[config.mk]
export PLATFORM = asap7
export DESIGN_NAME = clock_ratio_meter
export DESIGN_NICKNAME = d
export VERILOG_FILES = /design/src/rtl/clock_meter_pkg.sv /design/src/rtl/sync_edge_detect.sv /design/src/rtl/clock_ratio_meter.sv
export SDC_FILE = /design/constraint.sdc
export NUM_CORES = 1
export LEC_CHECK = 0
export BUFFER_PORTS_ARGS = -buffer_cell BUFx4_ASAP7_75t_R
export CAP_MARGIN = 20
export CORE_MARGIN = 1.5
export CORE_UTILIZATION = 59
export CORNER = BC
export DETAILED_ROUTE_END_ITERATION = 8
export PLACE_DENSITY_LB_ADDON = 0.1
export SLEW_MARGIN = 20
export SYNTH_ARGS = -nofsm -noshare
export SYNTH_HDL_FRONTEND = slang
export SYNTH_SLANG_ARGS = --single-unit
[constraint.sdc]
# times in ps, capacitances in fF
create_clock -name clk -period 340 [get_ports clk]
set_input_delay 34 -clock clk [delete_from_list [all_inputs] [get_ports clk]]
set_output_delay 34 -clock clk [all_outputs]
set_load 0.5 [all_outputs]
[src/rtl/clock_meter_pkg.sv]
// Shared types and constants for the divided-clock ratio meter.
package clock_meter_pkg;

    localparam int CNT_W = 8;
    localparam logic [CNT_W-1:0] CNT_MAX = CNT_W'(255);

    typedef enum logic [1:0] {
        IDLE,
        ARM,
        MEASURE
    } state_t;

    // |2*hi - per| <= 1, evaluated in 9 bits so 2*hi cannot wrap
    function automatic logic duty_check(
        input logic [CNT_W-1:0] per,
        input logic [CNT_W-1:0] hi
    );
        logic [CNT_W:0] two_hi;
        logic [CNT_W:0] per9;
        two_hi = {hi, 1'b0};
        per9   = {1'b0, per};
        if (two_hi >= per9)
            return (two_hi - per9) <= (CNT_W+1)'(1);
        else
            return (per9 - two_hi) <= (CNT_W+1)'(1);
    endfunction

endpackage

[src/rtl/sync_edge_detect.sv]
// Two-flop synchronizer plus delayed copy; reports synced level and edges.
module sync_edge_detect (
    input  logic clk,
    input  logic reset_n,
    input  logic din,
    output logic level,
    output logic rise,
    output logic fall
);

    logic s1;
    logic s2;
    logic dly;

    always_ff @(posedge clk or negedge reset_n) begin
        if (!reset_n) begin
            s1  <= 1'b0;
            s2  <= 1'b0;
            dly <= 1'b0;
        end else begin
            s1  <= din;
            s2  <= s1;
            dly <= s2;
        end
    end

    assign level = s2;
    assign rise  = s2 & ~dly;
    assign fall  = ~s2 & dly;

endmodule

[src/rtl/clock_ratio_meter.sv]
// Measures period/high time of a divided clock against clk.
// Optional lock detection enabled by CLOCK_RATIO_METER_LOCK_EN.
module clock_ratio_meter
    import clock_meter_pkg::*;
#(
    parameter int unsigned LOCK_COUNT = 4
) (
    input  logic             clk,
    input  logic             reset_n,
    input  logic             enable,
    input  logic             div_clk_in,
    output logic [CNT_W-1:0] n_meas,
    output logic [CNT_W-1:0] high_meas,
    output logic             meas_valid,
    output logic             duty_ok,
    output logic             locked,
    output logic             overflow
);

    state_t           state;
    state_t           state_next;
    logic [CNT_W-1:0] per_cnt;
    logic [CNT_W-1:0] hi_cnt;
    logic             fall_seen;
    logic             level;
    logic             rise;
    logic             fall;

    sync_edge_detect u_sync (
        .clk     (clk),
        .reset_n (reset_n),
        .din     (div_clk_in),
        .level   (level),
        .rise    (rise),
        .fall    (fall)
    );

    always_ff @(posedge clk or negedge reset_n) begin
        if (!reset_n) state <= IDLE;
        else          state <= state_next;
    end

    always_comb begin
        state_next = state;
        if (!enable) begin
            state_next = IDLE;
        end else begin
            unique case (state)
                IDLE:    state_next = ARM;
                ARM:     if (rise) state_next = MEASURE;
                MEASURE: if (!rise && per_cnt == CNT_MAX) state_next = ARM;
                default: state_next = IDLE;
            endcase
        end
    end

    always_ff @(posedge clk or negedge reset_n) begin
        if (!reset_n) begin
            per_cnt    <= '0;
            hi_cnt     <= '0;
            fall_seen  <= 1'b0;
            n_meas     <= '0;
            high_meas  <= '0;
            meas_valid <= 1'b0;
            duty_ok    <= 1'b0;
            overflow   <= 1'b0;
        end else begin
            meas_valid <= 1'b0;
            if (!enable || state == IDLE) begin
                per_cnt   <= '0;
                hi_cnt    <= '0;
                fall_seen <= 1'b0;
            end else if (rise) begin
                // a rise always wins over saturation, so 255 is measurable
                if (state == MEASURE) begin
                    n_meas     <= per_cnt;
                    high_meas  <= hi_cnt;
                    duty_ok    <= duty_check(per_cnt, hi_cnt);
                    meas_valid <= 1'b1;
                    overflow   <= 1'b0;
                end
                per_cnt   <= CNT_W'(1);
                hi_cnt    <= CNT_W'(1);
                fall_seen <= 1'b0;
            end else if (state == MEASURE) begin
                if (per_cnt == CNT_MAX) begin
                    overflow <= 1'b1;
                end else begin
                    per_cnt <= per_cnt + CNT_W'(1);
                    if (level && !fall_seen)
                        hi_cnt <= hi_cnt + CNT_W'(1);
                    if (fall)
                        fall_seen <= 1'b1;
                end
            end
        end
    end

`ifdef CLOCK_RATIO_METER_LOCK_EN
    localparam logic [3:0] LOCK_MAX = 4'(LOCK_COUNT);

    logic [3:0] lock_cnt;
    logic       meas_event;
    logic       sat_event;

    assign meas_event = enable && state == MEASURE && rise;
    assign sat_event  = enable && state == MEASURE && !rise
                        && per_cnt == CNT_MAX;

    always_ff @(posedge clk or negedge reset_n) begin
        if (!reset_n) begin
            lock_cnt <= 4'd0;
            locked   <= 1'b0;
        end else if (!enable || state == IDLE || sat_event) begin
            lock_cnt <= 4'd0;
            locked   <= 1'b0;
        end else if (meas_event) begin
            // n_meas still holds the previous period here
            if (per_cnt == n_meas) begin
                if (lock_cnt < LOCK_MAX) begin
                    lock_cnt <= lock_cnt + 4'd1;
                    locked   <= (lock_cnt + 4'd1) == LOCK_MAX;
                end else begin
                    locked <= 1'b1;
                end
            end else begin
                lock_cnt <= 4'd1;
                locked   <= 1'b0;
            end
        end
    end
`else
    logic unused_lock;
    assign unused_lock = ^4'(LOCK_COUNT);
    assign locked = 1'b0;
`endif

endmodule

[asap7_excerpts/config.mk]
# Some lines of asap7/config.mk
# A value set with ?= is a default, which the design's own settings replace.
export DONT_USE_CELLS          = *x1p*_ASAP7* *xp*_ASAP7*
export DONT_USE_CELLS          += SDF* ICG*
export MIN_ROUTING_LAYER       ?= M2
export MIN_CLK_ROUTING_LAYER   ?= M4
export MAX_ROUTING_LAYER       ?= M7
[asap7_excerpts/tech.lef]
# Some lines of asap7/lef/asap7_tech_1x_201209.lef
LAYER M1
  TYPE ROUTING ;
  DIRECTION VERTICAL ;
  PITCH 0.036 ;
  WIDTH 0.018 ;
END M1
LAYER M2
  TYPE ROUTING ;
  DIRECTION HORIZONTAL ;
  WIDTH 0.018 ;
  PITCH 0.045 0.036 ;
END M2
LAYER M3
  TYPE ROUTING ;
  DIRECTION VERTICAL ;
  PITCH 0.036 ;
  WIDTH 0.018 ;
END M3
LAYER M4
  TYPE ROUTING ;
  DIRECTION HORIZONTAL ;
  PITCH 0.048 ;
  WIDTH 0.024 ;
END M4
LAYER M5
  TYPE ROUTING ;
  DIRECTION VERTICAL ;
  PITCH 0.048 ;
  WIDTH 0.024 ;
END M5
LAYER M6
  TYPE ROUTING ;
  DIRECTION HORIZONTAL ;
  PITCH 0.064 ;
  WIDTH 0.032 ;
END M6
LAYER M7
  TYPE ROUTING ;
  DIRECTION VERTICAL ;
  PITCH 0.064 ;
  WIDTH 0.032 ;
  TYPE ROUTING ;
  DIRECTION VERTICAL ;
END M7
# Some lines of asap7/lef/asap7sc7p5t_28_R_1x_220121a.lef
SITE asap7sc7p5t
  CLASS CORE ;
  SIZE 0.054 BY 0.270 ;
END asap7sc7p5t
[asap7_excerpts/setRC.tcl]
# Some lines of asap7/setRC.tcl
# kohm/um and fF/um, for estimates until the routed wires are extracted.
set_layer_rc -layer M2 -resistance 4.62311E-02 -capacitance 1.84542E-01
set_layer_rc -layer M3 -resistance 3.63251E-02 -capacitance 1.53955E-01
set_layer_rc -layer M4 -resistance 2.03083E-02 -capacitance 1.89434E-01
set_layer_rc -layer M5 -resistance 1.93005E-02 -capacitance 1.71593E-01
set_layer_rc -layer M6 -resistance 1.18619E-02 -capacitance 1.76146E-01
set_layer_rc -layer M7 -resistance 1.25311E-02 -capacitance 1.47030E-01
set_wire_rc -signal -resistance 3.23151E-02 -capacitance 1.73323E-01
set_wire_rc -clock -resistance 5.13971E-02 -capacitance 1.44549E-01
[asap7_excerpts/cells.lib]
/* Excerpt of the cell library that the flow read, with its values unchanged. Cells: for some kinds
   of gate, the type with the most instances after synthesis of the first run. Some cells of the
   worst setup path after layout of the first run are included. Some of that path's arcs have their
   delay table, in full. Of an arc's conditions, only those that set its delay on the path are kept.
   All files have the units and conditions of the first. Other cells, attributes and tables are
   omitted. */
/* asap7/lib/NLDM/asap7sc7p5t_INVBUF_RVT_FF_nldm_220122.lib.gz */
library (asap7sc7p5t_INVBUF_RVT_FF_nldm_211120) {
  delay_model : table_lookup;
  capacitive_load_unit (1,ff);
  leakage_power_unit : "1pW";
  time_unit : "1ps";
  voltage_unit : "1V";
  input_threshold_pct_fall : 50;
  input_threshold_pct_rise : 50;
  nom_temperature : 0;
  nom_voltage : 0.77;
  output_threshold_pct_fall : 50;
  output_threshold_pct_rise : 50;
  slew_lower_threshold_pct_fall : 10;
  slew_lower_threshold_pct_rise : 10;
  slew_upper_threshold_pct_fall : 90;
  slew_upper_threshold_pct_rise : 90;
  operating_conditions (PVT_0P77V_0C) {
    process : 1;
    temperature : 0;
    voltage : 0.77;
  }
  cell (INVx1_ASAP7_75t_R) {
    area : 0.04374;
    leakage_power () {
      value : 32.6162;
    }
    pin (Y) {
      direction : output;
      function : "!A";
      max_capacitance : 46.08;
    }
    pin (A) {
      direction : input;
      capacitance : 0.683716;
      rise_capacitance : 0.683678;
      fall_capacitance : 0.683716;
    }
  }
}
/* asap7/lib/NLDM/asap7sc7p5t_OA_RVT_FF_nldm_211120.lib.gz */
library (asap7sc7p5t_OA_RVT_FF_nldm_211120) {
  cell (OA21x2_ASAP7_75t_R) {
    area : 0.10206;
    leakage_power () {
      value : 118.393;
    }
    pin (Y) {
      direction : output;
      function : "(A1 * B) + (A2 * B)";
      max_capacitance : 92.16;
    }
    pin (A1) {
      direction : input;
      capacitance : 0.618357;
      rise_capacitance : 0.61012;
      fall_capacitance : 0.618357;
    }
    pin (A2) {
      direction : input;
      capacitance : 0.64849;
      rise_capacitance : 0.64849;
      fall_capacitance : 0.648421;
    }
    pin (B) {
      direction : input;
      capacitance : 0.636321;
      rise_capacitance : 0.636321;
      fall_capacitance : 0.629252;
    }
  }
}
/* asap7/lib/NLDM/asap7sc7p5t_SIMPLE_RVT_FF_nldm_211120.lib.gz */
library (asap7sc7p5t_SIMPLE_RVT_FF_nldm_250407) {
  lu_table_template (delay_template_7x7) {
    variable_1 : input_net_transition;
    variable_2 : total_output_net_capacitance;
  }
  cell (NAND2x1_ASAP7_75t_R) {
    area : 0.08748;
    cell_leakage_power : 73.0228;
    leakage_power () {
      value : 73.0228;
    }
    pin (Y) {
      direction : output;
      function : "(!A) + (!B)";
      max_capacitance : 46.08;
    }
    pin (A) {
      direction : input;
      capacitance : 1.07898;
      rise_capacitance : 1.07898;
      fall_capacitance : 1.04531;
    }
    pin (B) {
      direction : input;
      capacitance : 1.08055;
      rise_capacitance : 1.07894;
      fall_capacitance : 1.08055;
    }
  }
  cell (OR3x2_ASAP7_75t_R) {
    area : 0.10206;
    pin (Y) {
      direction : output;
      function : "(A) + (B) + (C)";
      max_capacitance : 92.16;
      timing () {
        related_pin : "C";
        timing_sense : positive_unate;
        timing_type : combinational;
        cell_rise (delay_template_7x7) {
          index_1 ("5, 10, 20, 40, 80, 160, 320");
          index_2 ("1.44, 2.88, 5.76, 11.52, 23.04, 46.08, 92.16");
          values ( \
            "12.4808, 14.7455, 18.8078, 26.5541, 41.8368, 72.2796, 133.058", \
            "14.0568, 16.3105, 20.375, 28.1299, 43.4194, 73.851, 134.651", \
            "16.7961, 19.055, 23.1142, 30.8695, 46.1696, 76.6161, 137.422", \
            "20.5138, 22.815, 26.9135, 34.7136, 50.0207, 80.4651, 141.268", \
            "25.2452, 27.6359, 31.7748, 39.5395, 54.8704, 85.3567, 146.15", \
            "30.8056, 33.498, 37.6854, 45.4625, 60.7026, 91.1977, 152.028", \
            "36.8221, 39.8304, 44.447, 52.3758, 67.5624, 97.9485, 158.842" \
          );
        }
      }
    }
    pin (A) {
      direction : input;
      capacitance : 0.654571;
      rise_capacitance : 0.654571;
      fall_capacitance : 0.653536;
    }
    pin (B) {
      direction : input;
      capacitance : 0.613134;
      rise_capacitance : 0.601292;
      fall_capacitance : 0.613134;
    }
    pin (C) {
      direction : input;
      capacitance : 0.643408;
      rise_capacitance : 0.630368;
      fall_capacitance : 0.643408;
    }
  }
  cell (XOR2x1_ASAP7_75t_R) {
    area : 0.17496;
    pin (Y) {
      direction : output;
      function : "(A * !B) + (!A * B)";
      max_capacitance : 46.08;
      timing () {
        related_pin : "B";
        timing_sense : positive_unate;
        timing_type : combinational;
        when : "!A";
        cell_rise (delay_template_7x7) {
          index_1 ("5, 10, 20, 40, 80, 160, 320");
          index_2 ("0.72, 1.44, 2.88, 5.76, 11.52, 23.04, 46.08");
          values ( \
            "13.5361, 15.4472, 19.0917, 26.2504, 40.6037, 69.5612, 127.712", \
            "14.7802, 16.7074, 20.405, 27.6365, 42.0622, 71.0351, 129.199", \
            "16.7028, 18.7044, 22.4823, 29.8136, 44.35, 73.3321, 131.508", \
            "19.6192, 21.6052, 25.3571, 32.6195, 47.2167, 76.296, 134.495", \
            "23.1533, 25.1838, 28.9922, 36.3612, 50.9229, 79.979, 138.151", \
            "27.1938, 29.3605, 33.2226, 40.5655, 55.1547, 84.2642, 142.304", \
            "30.8121, 33.2252, 37.2909, 44.6582, 59.1192, 88.2211, 146.419" \
          );
        }
      }
    }
    pin (A) {
      direction : input;
      capacitance : 1.70045;
      rise_capacitance : 1.70045;
      fall_capacitance : 1.6877;
    }
    pin (B) {
      direction : input;
      capacitance : 1.69692;
      rise_capacitance : 1.69692;
      fall_capacitance : 1.63552;
    }
  }
}
/* asap7/lib/NLDM/asap7sc7p5t_SEQ_RVT_FF_nldm_220123.lib */
library (asap7sc7p5t_SEQ_RVT_FF_nldm_220123) {
  cell (DFFASRHQNx1_ASAP7_75t_R) {
    area : 0.37908;
    leakage_power () {
      value : 190.671;
    }
    pin (QN) {
      direction : output;
      function : "IQN";
      max_capacitance : 46.08;
    }
    pin (CLK) {
      direction : input;
      capacitance : 0.503152;
      rise_capacitance : 0.503152;
      fall_capacitance : 0.502958;
    }
    pin (D) {
      direction : input;
      capacitance : 0.623429;
      rise_capacitance : 0.623429;
      fall_capacitance : 0.620511;
    }
    pin (RESETN) {
      direction : input;
      capacitance : 0.802909;
      rise_capacitance : 0.802909;
      fall_capacitance : 0.800303;
    }
    pin (SETN) {
      direction : input;
      capacitance : 1.16446;
      rise_capacitance : 1.16211;
      fall_capacitance : 1.16446;
    }
    ff (IQN,IQNN) {
      clear : "!SETN";
      clocked_on : "CLK";
      next_state : "!D";
      preset : "!RESETN";
    }
  }
}
# Word level (Yosys, flattened, before mapping)
# Cells that the tools add are included.
dict set report totals {
  elab_cells 73
  output_inout_bits 20
  memories 0
  ram_bits 0
  latchBits 0
  register_bits 41
  mem_bits_ro 0
}
dict set report op_classes {
  magnitude_cmp 3
  mul 0
  addsub 4
  shift 0
  bitwise 5
  n_div 0
  n_mux 26
  eq_ne 6
  reduce_logical 17
}
# op n
set op_table {}
lappend op_table {{2-to-1 mux 8 bit} 9}
lappend op_table {{<= comparator 9 x 1 -> 1 bit, second input constant} 2}
lappend op_table {{adder 8 x 1 -> 8 bit, second input constant} 2}
lappend op_table {{2-to-1 mux 1 bit} 13}
lappend op_table {{AND reduction 3 bit} 4}
lappend op_table {{>= comparator 9 x 8 -> 1 bit} 1}
lappend op_table {{!= test 3 bit, second input constant} 3}
lappend op_table {{nonzero test 3 bit} 3}
lappend op_table {{subtractor 8 x 9 -> 9 bit} 1}
lappend op_table {{subtractor 9 x 8 -> 9 bit} 1}
lappend op_table {{== test 8 bit, second input constant} 1}
lappend op_table {{2-to-1 mux 2 bit} 3}
lappend op_table {{case mux 2 bit (3 select lines)} 1}
lappend op_table {{AND reduction 2 bit} 2}
lappend op_table {{zero test 1 bit} 3}
lappend op_table {{inverter 1 bit} 3}
lappend op_table {{bitwise AND 1 bit} 2}
lappend op_table {{== test 2 x 1 -> 1 bit, second input constant} 1}
lappend op_table {{== test 2 bit, second input constant} 1}
lappend op_table {{logical AND 1 bit} 2}
lappend op_table {{zero test 2 bit} 1}
lappend op_table {{nonzero test 2 bit} 1}
lappend op_table {{logical OR 1 bit} 1}

# Logic depth before layout (Yosys ltp)
# Gate-level depths: netlist of the first run.
dict set report depth {
  ltp_word 7
  mapped_depth 9
}

# Modules after synthesis
# Synthesis of the first run repeated with hierarchy kept, for this count alone.
dict set report unflattened {
  hier_cells 239
  hier_area_um2 34.759
}
# module cells_per_inst instances seq_area_each_um2 area_per_inst_um2
set by_module_without_submodules {}
lappend by_module_without_submodules {clock_ratio_meter 231 1 14.405 33.213}
lappend by_module_without_submodules {sync_edge_detect 8 1 1.137 1.545}

# Least setup slack after synthesis of the first run
# OpenSTA, ideal clock, no wires.
dict set report synth_path {
  path_kind {register to register}
  startpoint {reg per_cnt[4]}
  endpoint {reg hi_cnt[7]}
  stages_incl_launch_ff 9
  synth_period_minus_slack_ps 243.8
  setup_ps 14.6
  t_required_ps 325.4
  slack_ps 96.2
  arrival_time_ps 229.3
  n_path_buf 1
  path_cell_list {DFFASRHQNx1 -> BUFx6f -> OR5x1 -> OR4x2 -> NAND3x2 -> OR5x2 -> OR3x2 -> XOR2x1 -> AND2x4}
}
dict set report synth_via {
  elab_chain_len 3
}
# item line
set synth_lines {}
lappend synth_lines {{start, declared} clock_ratio_meter.sv:22} ;# logic [CNT_W-1:0] per_cnt;
lappend synth_lines {{start signal, assigned} clock_ratio_meter.sv:89} ;# per_cnt <= per_cnt + CNT_W'(1);
lappend synth_lines {{== test 8 bit} clock_ratio_meter.sv:86} ;# if (per_cnt == CNT_MAX) begin
lappend synth_lines {{!= test 3 bit (no source line)} -}
lappend synth_lines {{AND reduction 3 bit (no source line)} -}
lappend synth_lines {{end signal, assigned} clock_ratio_meter.sv:91} ;# hi_cnt <= hi_cnt + CNT_W'(1);
lappend synth_lines {{end, declared} clock_ratio_meter.sv:23} ;# logic [CNT_W-1:0] hi_cnt;
# No other way between the ends.
# A chain may end at the register's enable or synchronous reset.

# Worst setup path in the final report of the first run
# Same ends and word-level chain as after synthesis.

# The excerpt's cells in the synthesized netlist of the first run
# cell_type n area_um2
set synth_cells_by_type {}
lappend synth_cells_by_type {INVx1 42 1.837}
lappend synth_cells_by_type {DFFASRHQNx1 41 15.542}
lappend synth_cells_by_type {NAND2x1 24 2.100}
lappend synth_cells_by_type {OA21x2 20 2.041}
lappend synth_cells_by_type {XOR2x1 1 0.175}
lappend synth_cells_by_type {OR3x2 1 0.102}
lappend synth_cells_by_type {{other types (28)} 112 12.422}
lappend synth_cells_by_type {total 241 34.219}

# Worst setup path after layout of the first run, arc by arc
# With extracted wires. A load is pins plus wire; the timer also models wire resistance, so a delay can differ from the table's value at that load.
dict set report layout_path_start {
  path_kind {register to register}
  launch_clk_at_ps 38.9
}
# cell_type pins edges input_wire_delay_ps input_transition_ps load_cap_fF arc_delay_ps t_out_ps
set layout_path_arcs {}
lappend layout_path_arcs {DFFASRHQNx1 {CLK to QN} {rise to fall} 0.0 27.1 8.94 70.4 109.3}
lappend layout_path_arcs {OR5x1 {C to Y} {fall to fall} 0.6 58.4 3.74 48.9 158.8}
lappend layout_path_arcs {OR4x2 {D to Y} {fall to fall} 0.5 28.6 6.23 43.9 203.2}
lappend layout_path_arcs {NAND3x2 {B to Y} {fall to rise} 0.7 25.8 2.47 17.2 221.2}
lappend layout_path_arcs {OR5x2 {E to Y} {rise to rise} 0.2 18.6 3.80 25.1 246.5}
lappend layout_path_arcs {OR3x2 {C to Y} {rise to rise} 0.1 16.2 2.52 17.4 264.0}
lappend layout_path_arcs {XOR2x1 {B to Y} {rise to rise} 0.2 11.3 1.17 16.2 280.4}
lappend layout_path_arcs {AND2x4 {B to Y} {rise to rise} 0.1 18.1 0.66 15.7 296.1}
dict set report layout_capture {
  arrival_time_ps 296.2
  t_required_ps 369.5
  slack_ps 73.3
}

==> key figures, run 1 <==
CTS
  • Clock Path Buffers: 2
  • Worst-Skew Late Latency: 40 ps
  • Post CTS Setup Buffer Count: 0
  • Root Buffer: BUFx2
  • Num CTS Buffers: 5
  • Post-cts resize count: 0
  • CTS sink count: 41
  • CTS tree: built
  • Hold_buf cts: 1
  • # H-tree levels: 2
  • Worst-path clk slew: around 27 ps

Logic synthesis
  • Post-Syn Instances: 241
  • Yosys reg bits: 41
  • Post-synthesis sequential area ratio: 45.4%
  • Ys Warns: 1
  • Syn Area/Cell: 0.142 µm²
  • Mapped Area: 34.2 µm²
  • Share of the synthesized area in the top cell type: 45.4%
  • Distinct cells, synth: 34
  • Top cell type by total area after synthesis: DFFASRHQNx1
  • Top cells by area, synth: DFFASRHQNx1 (45%), XNOR2x2 (8.0%), NAND2x1 (6.1%)

Final layout
  • Layout Utilization: a little under three quarters
  • Fillers: 315
  • Area delta synth->final: 15.5%
  • Final net count: 304
  • Fraction of layout instances using a drive strength above 1: 32.3%
  • Design area: between 30 and 40 µm²
  • Antenna cell count: 0

Floorplanning
  • Die area: about 110 µm²
  • Initial Util: 62.1%
  • FP Rows: 27
  • Die Y: about 11 µm
  • Core Region: 55.1 µm²
  • Ports: 24
  • Die W: around 11 µm

Drt
  • Vias: 2145
  • Final wirelength: roughly 540 µm
  • Post-route ant nets: 0
  • Routed len/inst: 1.53 µm
  • Post-route DRC violation count: 0
  • Routed vias/inst: 6.06
  • DRT iter0 DRCs: 27
  • 1st-pass router iterations: 2

Critical path
  • Critical path class: reg -> reg
  • Startpoint types: flop
  • Endpoint class of the critical path: flop
  • Worst Path Arrival: just under 300 ps
  • Req. time, crit path: 369 ps
  • Worst-path fanout max: 10

STA
  • Upper clock frequency limit: 3750 MHz
  • Max-slew violation count: 0
  • Min Tclk post-route: 267 ps
  • Max transition margin: between 70 and 80%
  • Unrepaired setup endpoints after global routing: false
  • Final period utilization: 78.4%
  • Least-Margin Pin Slew: roughly 80 ps
  • Final setup vio count: 0
  • Clk_skew: approximately 4.2 ps
  • Fin. Hold Viols: 0
  • Setup TNS: 0 ps

Job
  • Max cap viols: 0

Placement
  • Global placer's final weighted congestion: 0.524
  • Post-DP Area: 38.8 µm²
  • Port bufs: 22
  • Post-DP HPWL: between 400 and 500 µm

Status
  • Status: finished clean

Pwr
  • Leak: 20.3 nW
  • Max IR drop VDD: 2.26 mV
  • Power Dens Cells: roughly 8800 nW/µm²

Global route
  • Largest net degree at the start of global routing: 42
  • Vias in the first global route: 1972
  • First-pass GRT wire length: between 900 and 1000 µm
  • GRT overflow: 0
  • Gr usage total: 6.16%

Worst hold path
  • Worst hold path class: in -> async
[placed cells by master (no fill, tap or decap), drive strengths merged]
| cell | n |
|---|---|
| OR4 | 1 |
| AND2 | 11 |
| FA | 1 |
| OR5 | 3 |
| DFFASRHQN | 41 |
| MAJ | 6 |
| BUF | 31 |
| NAND3 | 1 |
| OR3 | 9 |
| TIEHI | 41 |
| NOR2 | 4 |
| XOR2 | 2 |
| AND5 | 1 |
| OA21 | 20 |
| AO22 | 2 |
| TIELO | 1 |
| XNOR2 | 17 |
| OAI21 | 3 |
| NOR3 | 1 |
| NAND2 | 24 |
| AOI21 | 5 |
| OR2 | 2 |
| AO221 | 1 |
| AND3 | 14 |
| OA211 | 4 |
| AO21 | 7 |
| INV | 43 |
| AND4 | 4 |
[final timing paths]
path / startpoint / endpoint / slack [ps] / depth (start not counted)
setup / recovery: per_cnt[4] / hi_cnt[7] / 73 / 7
hold / removal: reset_n / high_meas[2] / 3 / 1
setup reg to reg: per_cnt[4] / hi_cnt[7] / 73 / 7
hold reg to reg: u_sync.s1 / u_sync.level / 33 / 1
max in group asynchronous: reset_n / n_meas[2] / 315 / 1
min in group clk: div_clk_in / u_sync.s1 / 7 / 2
[cell families (layout without fill, tap and decap cells)]
| kind of cell | after synthesis | count (layout) | synth area share (%) |
|---|---|---|---|
| and+or+nand+nor | 75 | 75 | 20.8 |
| xor gates and xnor gates | 19 | 19 | 8.95 |
| AOI/OAI and AO/OA | 42 | 42 | 13.0 |
| buffers and inverters | 55 | 74 | 8.61 |
| other | 2 | 42 | 0.256 |
| DFF | 41 | 41 | 45.4 |
| adders and majority gates | 7 | 7 | 2.90 |
[flip-flops by register name (all words and copies together), names as in the netlist]
name and count:
fall_seen 1, hi_cnt 8, n_meas 8, state 2, per_cnt 8, overflow 1
duty_ok 1, u_sync.level 1, meas_valid 1, high_meas 8, u_sync.s1 1, u_sync.dly 1
[metrics by stage]
step                      std cells  worst slack, ps  hold slack, ps  power, mW
final                           354             73.3            2.68      0.349
after global routing            354             68.1            3.56      0.362
after CTS                       354             73.3            4.62      0.351
after detailed placement        345             75.1            32.5      0.257
after global placement          345             78.3            32.2      0.256
after floorplan                 281             96.2            17.1      0.217
[cell usage after synthesis, drive strengths merged]
| master | number |
|---|---|
| OA211 | 4 |
| NOR3 | 1 |
| INV | 42 |
| AND3 | 14 |
| DFFASRHQN | 41 |
| OAI21 | 3 |
| NAND3 | 1 |
| XOR2 | 2 |
| AOI21 | 5 |
| NAND2 | 24 |
| FA | 1 |
| NOR2 | 4 |
| XNOR2 | 17 |
| AO22 | 2 |
| AO21 | 7 |
| OR2 | 2 |
| OR3 | 9 |
| OR5 | 3 |
| TIELO | 1 |
| AND5 | 1 |
| OA21 | 20 |
| AND2 | 11 |
| AO221 | 1 |
| AND4 | 4 |
| BUF | 13 |
| MAJ | 6 |
| OR4 | 1 |
| TIEHI | 1 |
[final cells by class]
class	count	area, µm²	area share [%]
clock inverters	1	0.0729	0.184
clock buffers	7	0.612	1.55
repair buffers	24	2.41	6.09
tie cells	42	1.84	4.65
well taps	54	1.57	3.98
flip-flops and latches	41	15.5	39.3
inverters	42	1.84	4.65
multi-input cells	143	15.6	39.6
[per-layer routing]
metal / part of all wire (%) / up-vias / GRT usage, % / wire length [µm]
M3: 50 / 74 / 12.6 / 268
M7: 0 / - / 0 / 0
M6: 0 / 0 / 0 / 0
M2: 42 / 1212 / 13.9 / 226
M4: 5.9 / 21 / 1.84 / 32
M1: - / 838 / - / -
M5: 2.4 / 0 / 1.57 / 13
[critical path: stages (launching register included)]
cell	delay [ps]
DFFASRHQNx1	70
OR5x1	49
OR4x2	44
NAND3x2	17
OR5x2	25
OR3x2	17
XOR2x1	16
AND2x4	16
[power breakdown]
group	switching, mW	leakage (nW)	total (mW)	internal, mW
sequential	0.00730	4.52	0.162	0.155
combinational	0.0352	15.3	0.0894	0.0542
clock	0.0584	0.462	0.0969	0.0385
No activity file was read; power rests on OpenSTA's default activity.
==> run 2: changes to the inputs <==
--- a/config.mk
+++ b/config.mk
@@ -5,6 +5,7 @@
 export SDC_FILE = /design/constraint.sdc
 export NUM_CORES = 1
 export LEC_CHECK = 0
+export ABC_AREA = 1
 export BUFFER_PORTS_ARGS = -buffer_cell BUFx4_ASAP7_75t_R
 export CAP_MARGIN = 20
 export CORE_MARGIN = 1.5
==> constraint.sdc (replaced) <==
# times in ps, capacitances in fF
create_clock -name clk -period 260 [get_ports clk]
set_input_delay 26 -clock clk [delete_from_list [all_inputs] [get_ports clk]]
set_output_delay 26 -clock clk [all_outputs]
set_load 0.5 [all_outputs]
==> key figures, run 2 <==
CTS
  • Worst-path clk slew: 29 ps
  • CTS tree: built
  • Clock Path Buffers: 2
  • Worst-Skew Late Latency: 41 ps
  • Num CTS Buffers: 5
  • # H-tree levels: 2
  • CTS sink count: around 40
  • Root Buffer: BUFx2

Global route
  • GRT overflow: 0
  • Gr usage total: under 10%
  • Vias in the first global route: 2362
  • First-pass GRT wire length: 1100 µm
  • Largest net degree at the start of global routing: 42

Final layout
  • Register area: between 15 and 20 µm²
  • Design area: 45.0 µm²
  • Antenna cell count: 0
  • Area of the multi-input gates: 19.2 µm²
  • Post-route insts no fill: 431
  • Final net count: between 300 and 400
  • Commonest non-fill, non-tap cells in the layout: INVx1 (61), DFFASRHQNx1 (41), TIEHIx1 (41), NAND2x1 (36), AO21x1 (29)
  • Fraction of layout instances using a drive strength above 1: 19.8%
  • Most common cell after layout, fill and taps aside: INVx1
  • Fillers: 349
  • Area delta synth->final: 16.8%

Critical path
  • Critical path class: reg -> reg
  • R2r endpoint: hi_cnt[3]
  • Reg2reg path depth: 9
  • Endpoint class of the critical path: flop
  • Worst Path Arrival: approximately 270 ps
  • Worst r2r src: per_cnt[3]
  • Req. time, crit path: 300 ps
  • Worst-path fanout max: 11
  • Startpoint types: flop
  • FF-to-FF setup slack: 35 ps

Logic synthesis
  • Share of the synthesized area in the top cell type: 40.3%
  • Ys Warns: 1
  • Synth cell count leaders: INVx1 (61), DFFASRHQNx1 (41), NAND2x1 (36), AO21x1 (29), NOR2x1 (24)
  • Top cell type by total area after synthesis: DFFASRHQNx1
  • Post-synth ARST share: 100%
  • Mapped Area: 38.5 µm²
  • Syn Area/Cell: about 0.13 µm²
  • Synth Flop Type: DFFASRHQNx1
  • Post-Syn Instances: 301
  • Top cells by area, synth: DFFASRHQNx1 (40%), NAND2x1 (8.2%), INVx1 (6.9%)
  • Count leader, synth: INVx1
  • Distinct cells, synth: 25
  • Post-synthesis sequential area ratio: 40.3%
  • Yosys reg bits: 41

Placement
  • Port bufs: 22
  • Post-DP HPWL: 514 µm
  • Global placer's final weighted congestion: 0.550
  • Placed cells: 420
  • Post-DP Area: roughly 44 µm²

Worst hold path
  • Hold_sp: enable
  • Hold Path Stages: 3
  • Endpoint, Worst Hold: per_cnt[0]
  • Worst hold path class: in -> reg

Floorplanning
  • FP Rows: 29
  • Die Y: between 10 and 15 µm
  • Die area: about 120 µm²
  • Die W: 11.1 µm
  • Ports: 24
  • Initial Util: 61.2%
  • Core Region: 63.0 µm²

STA
  • Max-slew violation count: 0
  • Setup TNS: 0 ps
  • Max transition margin: 73.0%
  • Clk_skew: 3.80 ps
  • Fin. Hold Viols: 0
  • Final setup vio count: 0
  • Upper clock frequency limit: roughly 4500 MHz
  • Least-Margin Pin Slew: 86.5 ps
  • Final period utilization: 86.4%
  • Unrepaired setup endpoints after global routing: false
  • Min Tclk post-route: roughly 220 ps

Drt
  • DR top layer: M5
  • DRT iter0 DRCs: 50
  • Post-route ant nets: 0
  • Final wirelength: 650 µm
  • Routed vias/inst: 5.97
  • 1st-pass router iterations: 3
  • DRT M2 WL: around 260 µm
  • DR WL M3: 326 µm
  • Routed wl M4: 56 µm
  • Routed len/inst: approximately 1.5 µm
  • Post-route DRC violation count: 0
  • Vias: 2573

Pwr
  • Final Power: 0.630 mW
  • Leak: around 24 nW
  • Max IR drop VDD: 3.19 mV
  • Power Dens Cells: 14000 nW/µm²

Status
  • Status: finished clean

Job
  • Max cap viols: 0
[run 2: cell types whose count changed in the layout (fill, tap and decap cells not counted), moves of 12 or more]
cell and change:
NOR2x1 +20, AOI21x1 +12, OA21x2 -16, NAND2x1 +12
OAI21x1 +16, INVx1 +19, AO21x1 +22
[run 2: worst max path at each step]
stage                           end  startpoint  cells after the start  slack [ps]
final                     hi_cnt[3]  per_cnt[3]                      9          35
after global routing      hi_cnt[3]  per_cnt[3]                      9          27
after CTS                 hi_cnt[3]  per_cnt[3]                      9          36
after detailed placement  hi_cnt[3]  per_cnt[3]                      9          38
after global placement    hi_cnt[5]  per_cnt[3]                      9          41
after floorplan           hi_cnt[4]  per_cnt[2]                      9          42
[run 2: cell type report]
cell class | count | share of cell area (%)
Tie cell | 42 | 4.08
Sequential cell | 41 | 34.5
Tap cell | 58 | 3.76
Clock inverter | 2 | 0.356
Timing Repair Buffer | 33 | 7.16
Inverter | 62 | 6.15
Clock buffer | 6 | 1.20
Multi-Input combinational cell | 187 | 42.8
[run 2: timing repair]
item	4_1_cts	5_1_grt
hold endpoints to repair	42	0
hold buffers	3	0
resized for setup	0	0
setup buffers	0	0
[run 2: cells by family after synthesis]
kind of cell	after synthesis	share of synthesized area, %
buffers and inverters	71	9.50
AND/OR/NAND/NOR	102	24.6
XOR/XNOR	15	6.24
other	2	0.227
AO/OA/AOI/OAI	69	18.5
flip-flops	41	40.3
adder cells (fa/ha/maj)	1	0.530
[run 2: critical path, cell delays in order (launching register included)]
cell and delay [ps]:
DFFASRHQNx1 56, OR4x2 40, NOR2x2 10, AND3x2 26, AOI21x1 11, AOI21x1 26, BUFx6f 24, INVx1 13
NAND2x1 11, NAND2x1 7
[run 2: metrics by stage]
step	utilization, %	worst slack, ps	hold slack, ps
3_3_place_gp	70.0	41.2	31.0
6_report	71.4	35.3	3.00
4_1_cts	71.4	36.3	1.79
3_5_place_dp	70.0	38.5	31.1
2_1_floorplan	-	42.1	9.10
5_1_grt	71.4	27.0	0.773
[run 2: metal layers]
layer	up-vias	GRT usage, %
M1	1032	-
M2	1412	15.5
M3	115	13.8
M4	14	2.22
M5	0	1.28
M6	0	0
M7	-	0
[run 2: power by group]
group | total [mW] | internal, mW | switching (mW) | leakage [nW]
sequential | 0.190 | 0.172 | 0.0174 | 4.19
combinational | 0.310 | 0.130 | 0.180 | 19.4
clock | 0.130 | 0.0482 | 0.0819 | 0.484
total | 0.630 | 0.350 | 0.279 | 24.0
==> run 3: changes to the inputs <==
--- a/config.mk
+++ b/config.mk
@@ -6,13 +6,14 @@
 export NUM_CORES = 1
 export LEC_CHECK = 0
 export ABC_AREA = 1
-export BUFFER_PORTS_ARGS = -buffer_cell BUFx4_ASAP7_75t_R
 export CAP_MARGIN = 20
 export CORE_MARGIN = 1.5
 export CORE_UTILIZATION = 59
 export CORNER = BC
 export DETAILED_ROUTE_END_ITERATION = 8
+export DONT_BUFFER_PORTS = 1
 export PLACE_DENSITY_LB_ADDON = 0.1
+export RECOVER_POWER = 100
 export SLEW_MARGIN = 20
 export SYNTH_ARGS = -nofsm -noshare
 export SYNTH_HDL_FRONTEND = slang
==> key figures, run 3 (synthesized netlist as in run 2, its figures left out) <==
CTS
  • # H-tree levels: 2
  • CTS tree: built
  • Clock Path Buffers: 2
  • Num CTS Buffers: 5
  • Worst-path clk slew: 33 ps
  • CTS sink count: 41
  • Worst-Skew Late Latency: 42 ps
  • Post-cts resize count: 0
  • Hold_buf cts: 6
  • Post CTS Setup Buffer Count: 0
  • Root Buffer: BUFx2

Global route
  • First-pass GRT wire length: roughly 1100 µm
  • GRT overflow: 0
  • Gr usage total: 6.98%
  • M4 Use GR: 1.76%
  • M3 GRT Util: between 10 and 15%
  • Largest net degree at the start of global routing: 42
  • Gr busiest metal: M2
  • M2 Use GR: 16.1%
  • Vias in the first global route: 2339

Final layout
  • Fraction of layout instances using a drive strength above 1: 15.0%
  • Most common cell after layout, fill and taps aside: INVx1
  • Final net count: around 360
  • Commonest non-fill, non-tap cells in the layout: INVx1 (61), DFFASRHQNx1 (41), TIEHIx1 (41), NAND2x1 (36), AO21x1 (29)
  • Area delta synth->final: 11.0%
  • Antenna cell count: 0
  • Fillers: 369
  • Layout Utilization: 67.9%
  • Design area: between 40 and 50 µm²

Floorplanning
  • FP Rows: 29
  • Die W: 11.1 µm
  • Ports: 24
  • Die Y: 11.1 µm
  • Core Region: 63.0 µm²
  • Die area: approximately 120 µm²
  • Initial Util: 61.2%

Pwr
  • Power Dens Cells: 14200 nW/µm²
  • Leak: about 22 nW
  • Max IR drop VDD: between 2 and 3 mV

Critical path
  • Worst path slowest cell: DFFASRHQNx1
  • Largest delay share family, worst path: simple AND/OR/NAND/NOR gates
  • Req. time, crit path: 288 ps
  • WP depth: 8
  • Cell-by-cell trace of the critical path: NOR2x1, NOR2x1, INVx5, AOI21x1, BUFx6f, INVx1, NAND2x1, NAND2x1
  • Worst-path fanout max: 19
  • Critical path class: reg -> reg
  • Buffers and inverters on the worst path: 3
  • Reg2reg path depth: 8
  • Max incr delay on CP: 55 ps
  • Worst Path Arrival: 267 ps
  • Startpoint types: flop
  • Endpoint class of the critical path: flop

Drt
  • Post-route ant nets: 0
  • Routed vias/inst: roughly 6.2
  • Post-route DRC violation count: 0
  • Final wirelength: about 660 µm
  • DRT iter0 DRCs: 51
  • Vias: 2543
  • 1st-pass router iterations: 3
  • Routed len/inst: roughly 1.6 µm

STA
  • Final worst-path setup slack: between 20 and 25 ps
  • Final setup vio count: 0
  • Setup TNS: 0 ps
  • Min Tclk post-route: 239 ps
  • Least-Margin Pin Slew: 132 ps
  • Max transition margin: roughly three fifths
  • Unrepaired setup endpoints after global routing: false
  • Fin. Hold Viols: 0
  • Final period utilization: ~92%
  • Upper clock frequency limit: 4190 MHz
  • Max-slew violation count: 0
  • Clk_skew: approximately 5 ps

Placement
  • Pre-CTS setup slack: 33.0 ps
  • Post-DP HPWL: 524 µm
  • Global placer's final weighted congestion: 0.545
  • Port bufs: 0
  • Post-DP Area: 41.8 µm²

Worst hold path
  • Worst hold path class: in -> reg
  • Hold Path Stages: 3

Status
  • Status: finished clean

Job
  • Max cap viols: 0
-- run 3: layout make-up --
class | count | area [µm²] | area share (%)
multi-input cells | 187 | 19.2 | 44.8
inverters | 62 | 2.77 | 6.47
clock inverters | 3 | 0.262 | 0.613
clock buffers | 5 | 0.365 | 0.852
well taps | 58 | 1.69 | 3.95
repair buffers | 14 | 1.15 | 2.69
tie cells | 42 | 1.84 | 4.29
flip-flops and latches | 41 | 15.5 | 36.3
-- run 3: worst reg2reg max path: stages, from the launching register on --
cell and delay, ps:
DFFASRHQNx1 55, NOR2x1 51, NOR2x1 36, INVx5 16
AOI21x1 12, BUFx6f 22, INVx1 17, NAND2x1 9
NAND2x1 8
-- run 3: report_power, final --
part           switching (mW)  leakage [nW]  internal [mW]
clock network          0.0885         0.413         0.0347
logic                   0.178          17.2          0.116
registers              0.0177          4.19          0.172
-- run 3: path summary, 6_finish.rpt --
kind / startpoint / end / slack, ps
min in group asynchronous: reset_n / high_meas[1] / 5
max in group asynchronous: reset_n / hi_cnt[7] / 225
hold reg to reg: u_sync.s1 / u_sync.level / 34
setup reg to reg: u_sync.level / hi_cnt[3] / 21
setup / recovery: u_sync.level / hi_cnt[3] / 21
hold / removal: div_clk_in / u_sync.s1 / 4
-- run 3: metal layers --
metal / routed length (µm) / up-vias
M5: 11 / 0
M3: 338 / 121
M4: 53 / 13
M1: - / 994
M6: 0 / 0
M7: 0 / -
M2: 261 / 1415
-- run 3: metrics by stage --
stage / instances / hold WS [ps] / power [mW]
after global routing: 412 / 2.33 / 0.632
final: 412 / 3.85 / 0.607
after detailed placement: 398 / 10.0 / 0.483
after floorplan: 341 / 9.10 / 0.460
after global placement: 398 / 10.1 / 0.481
after CTS: 412 / 2.68 / 0.612
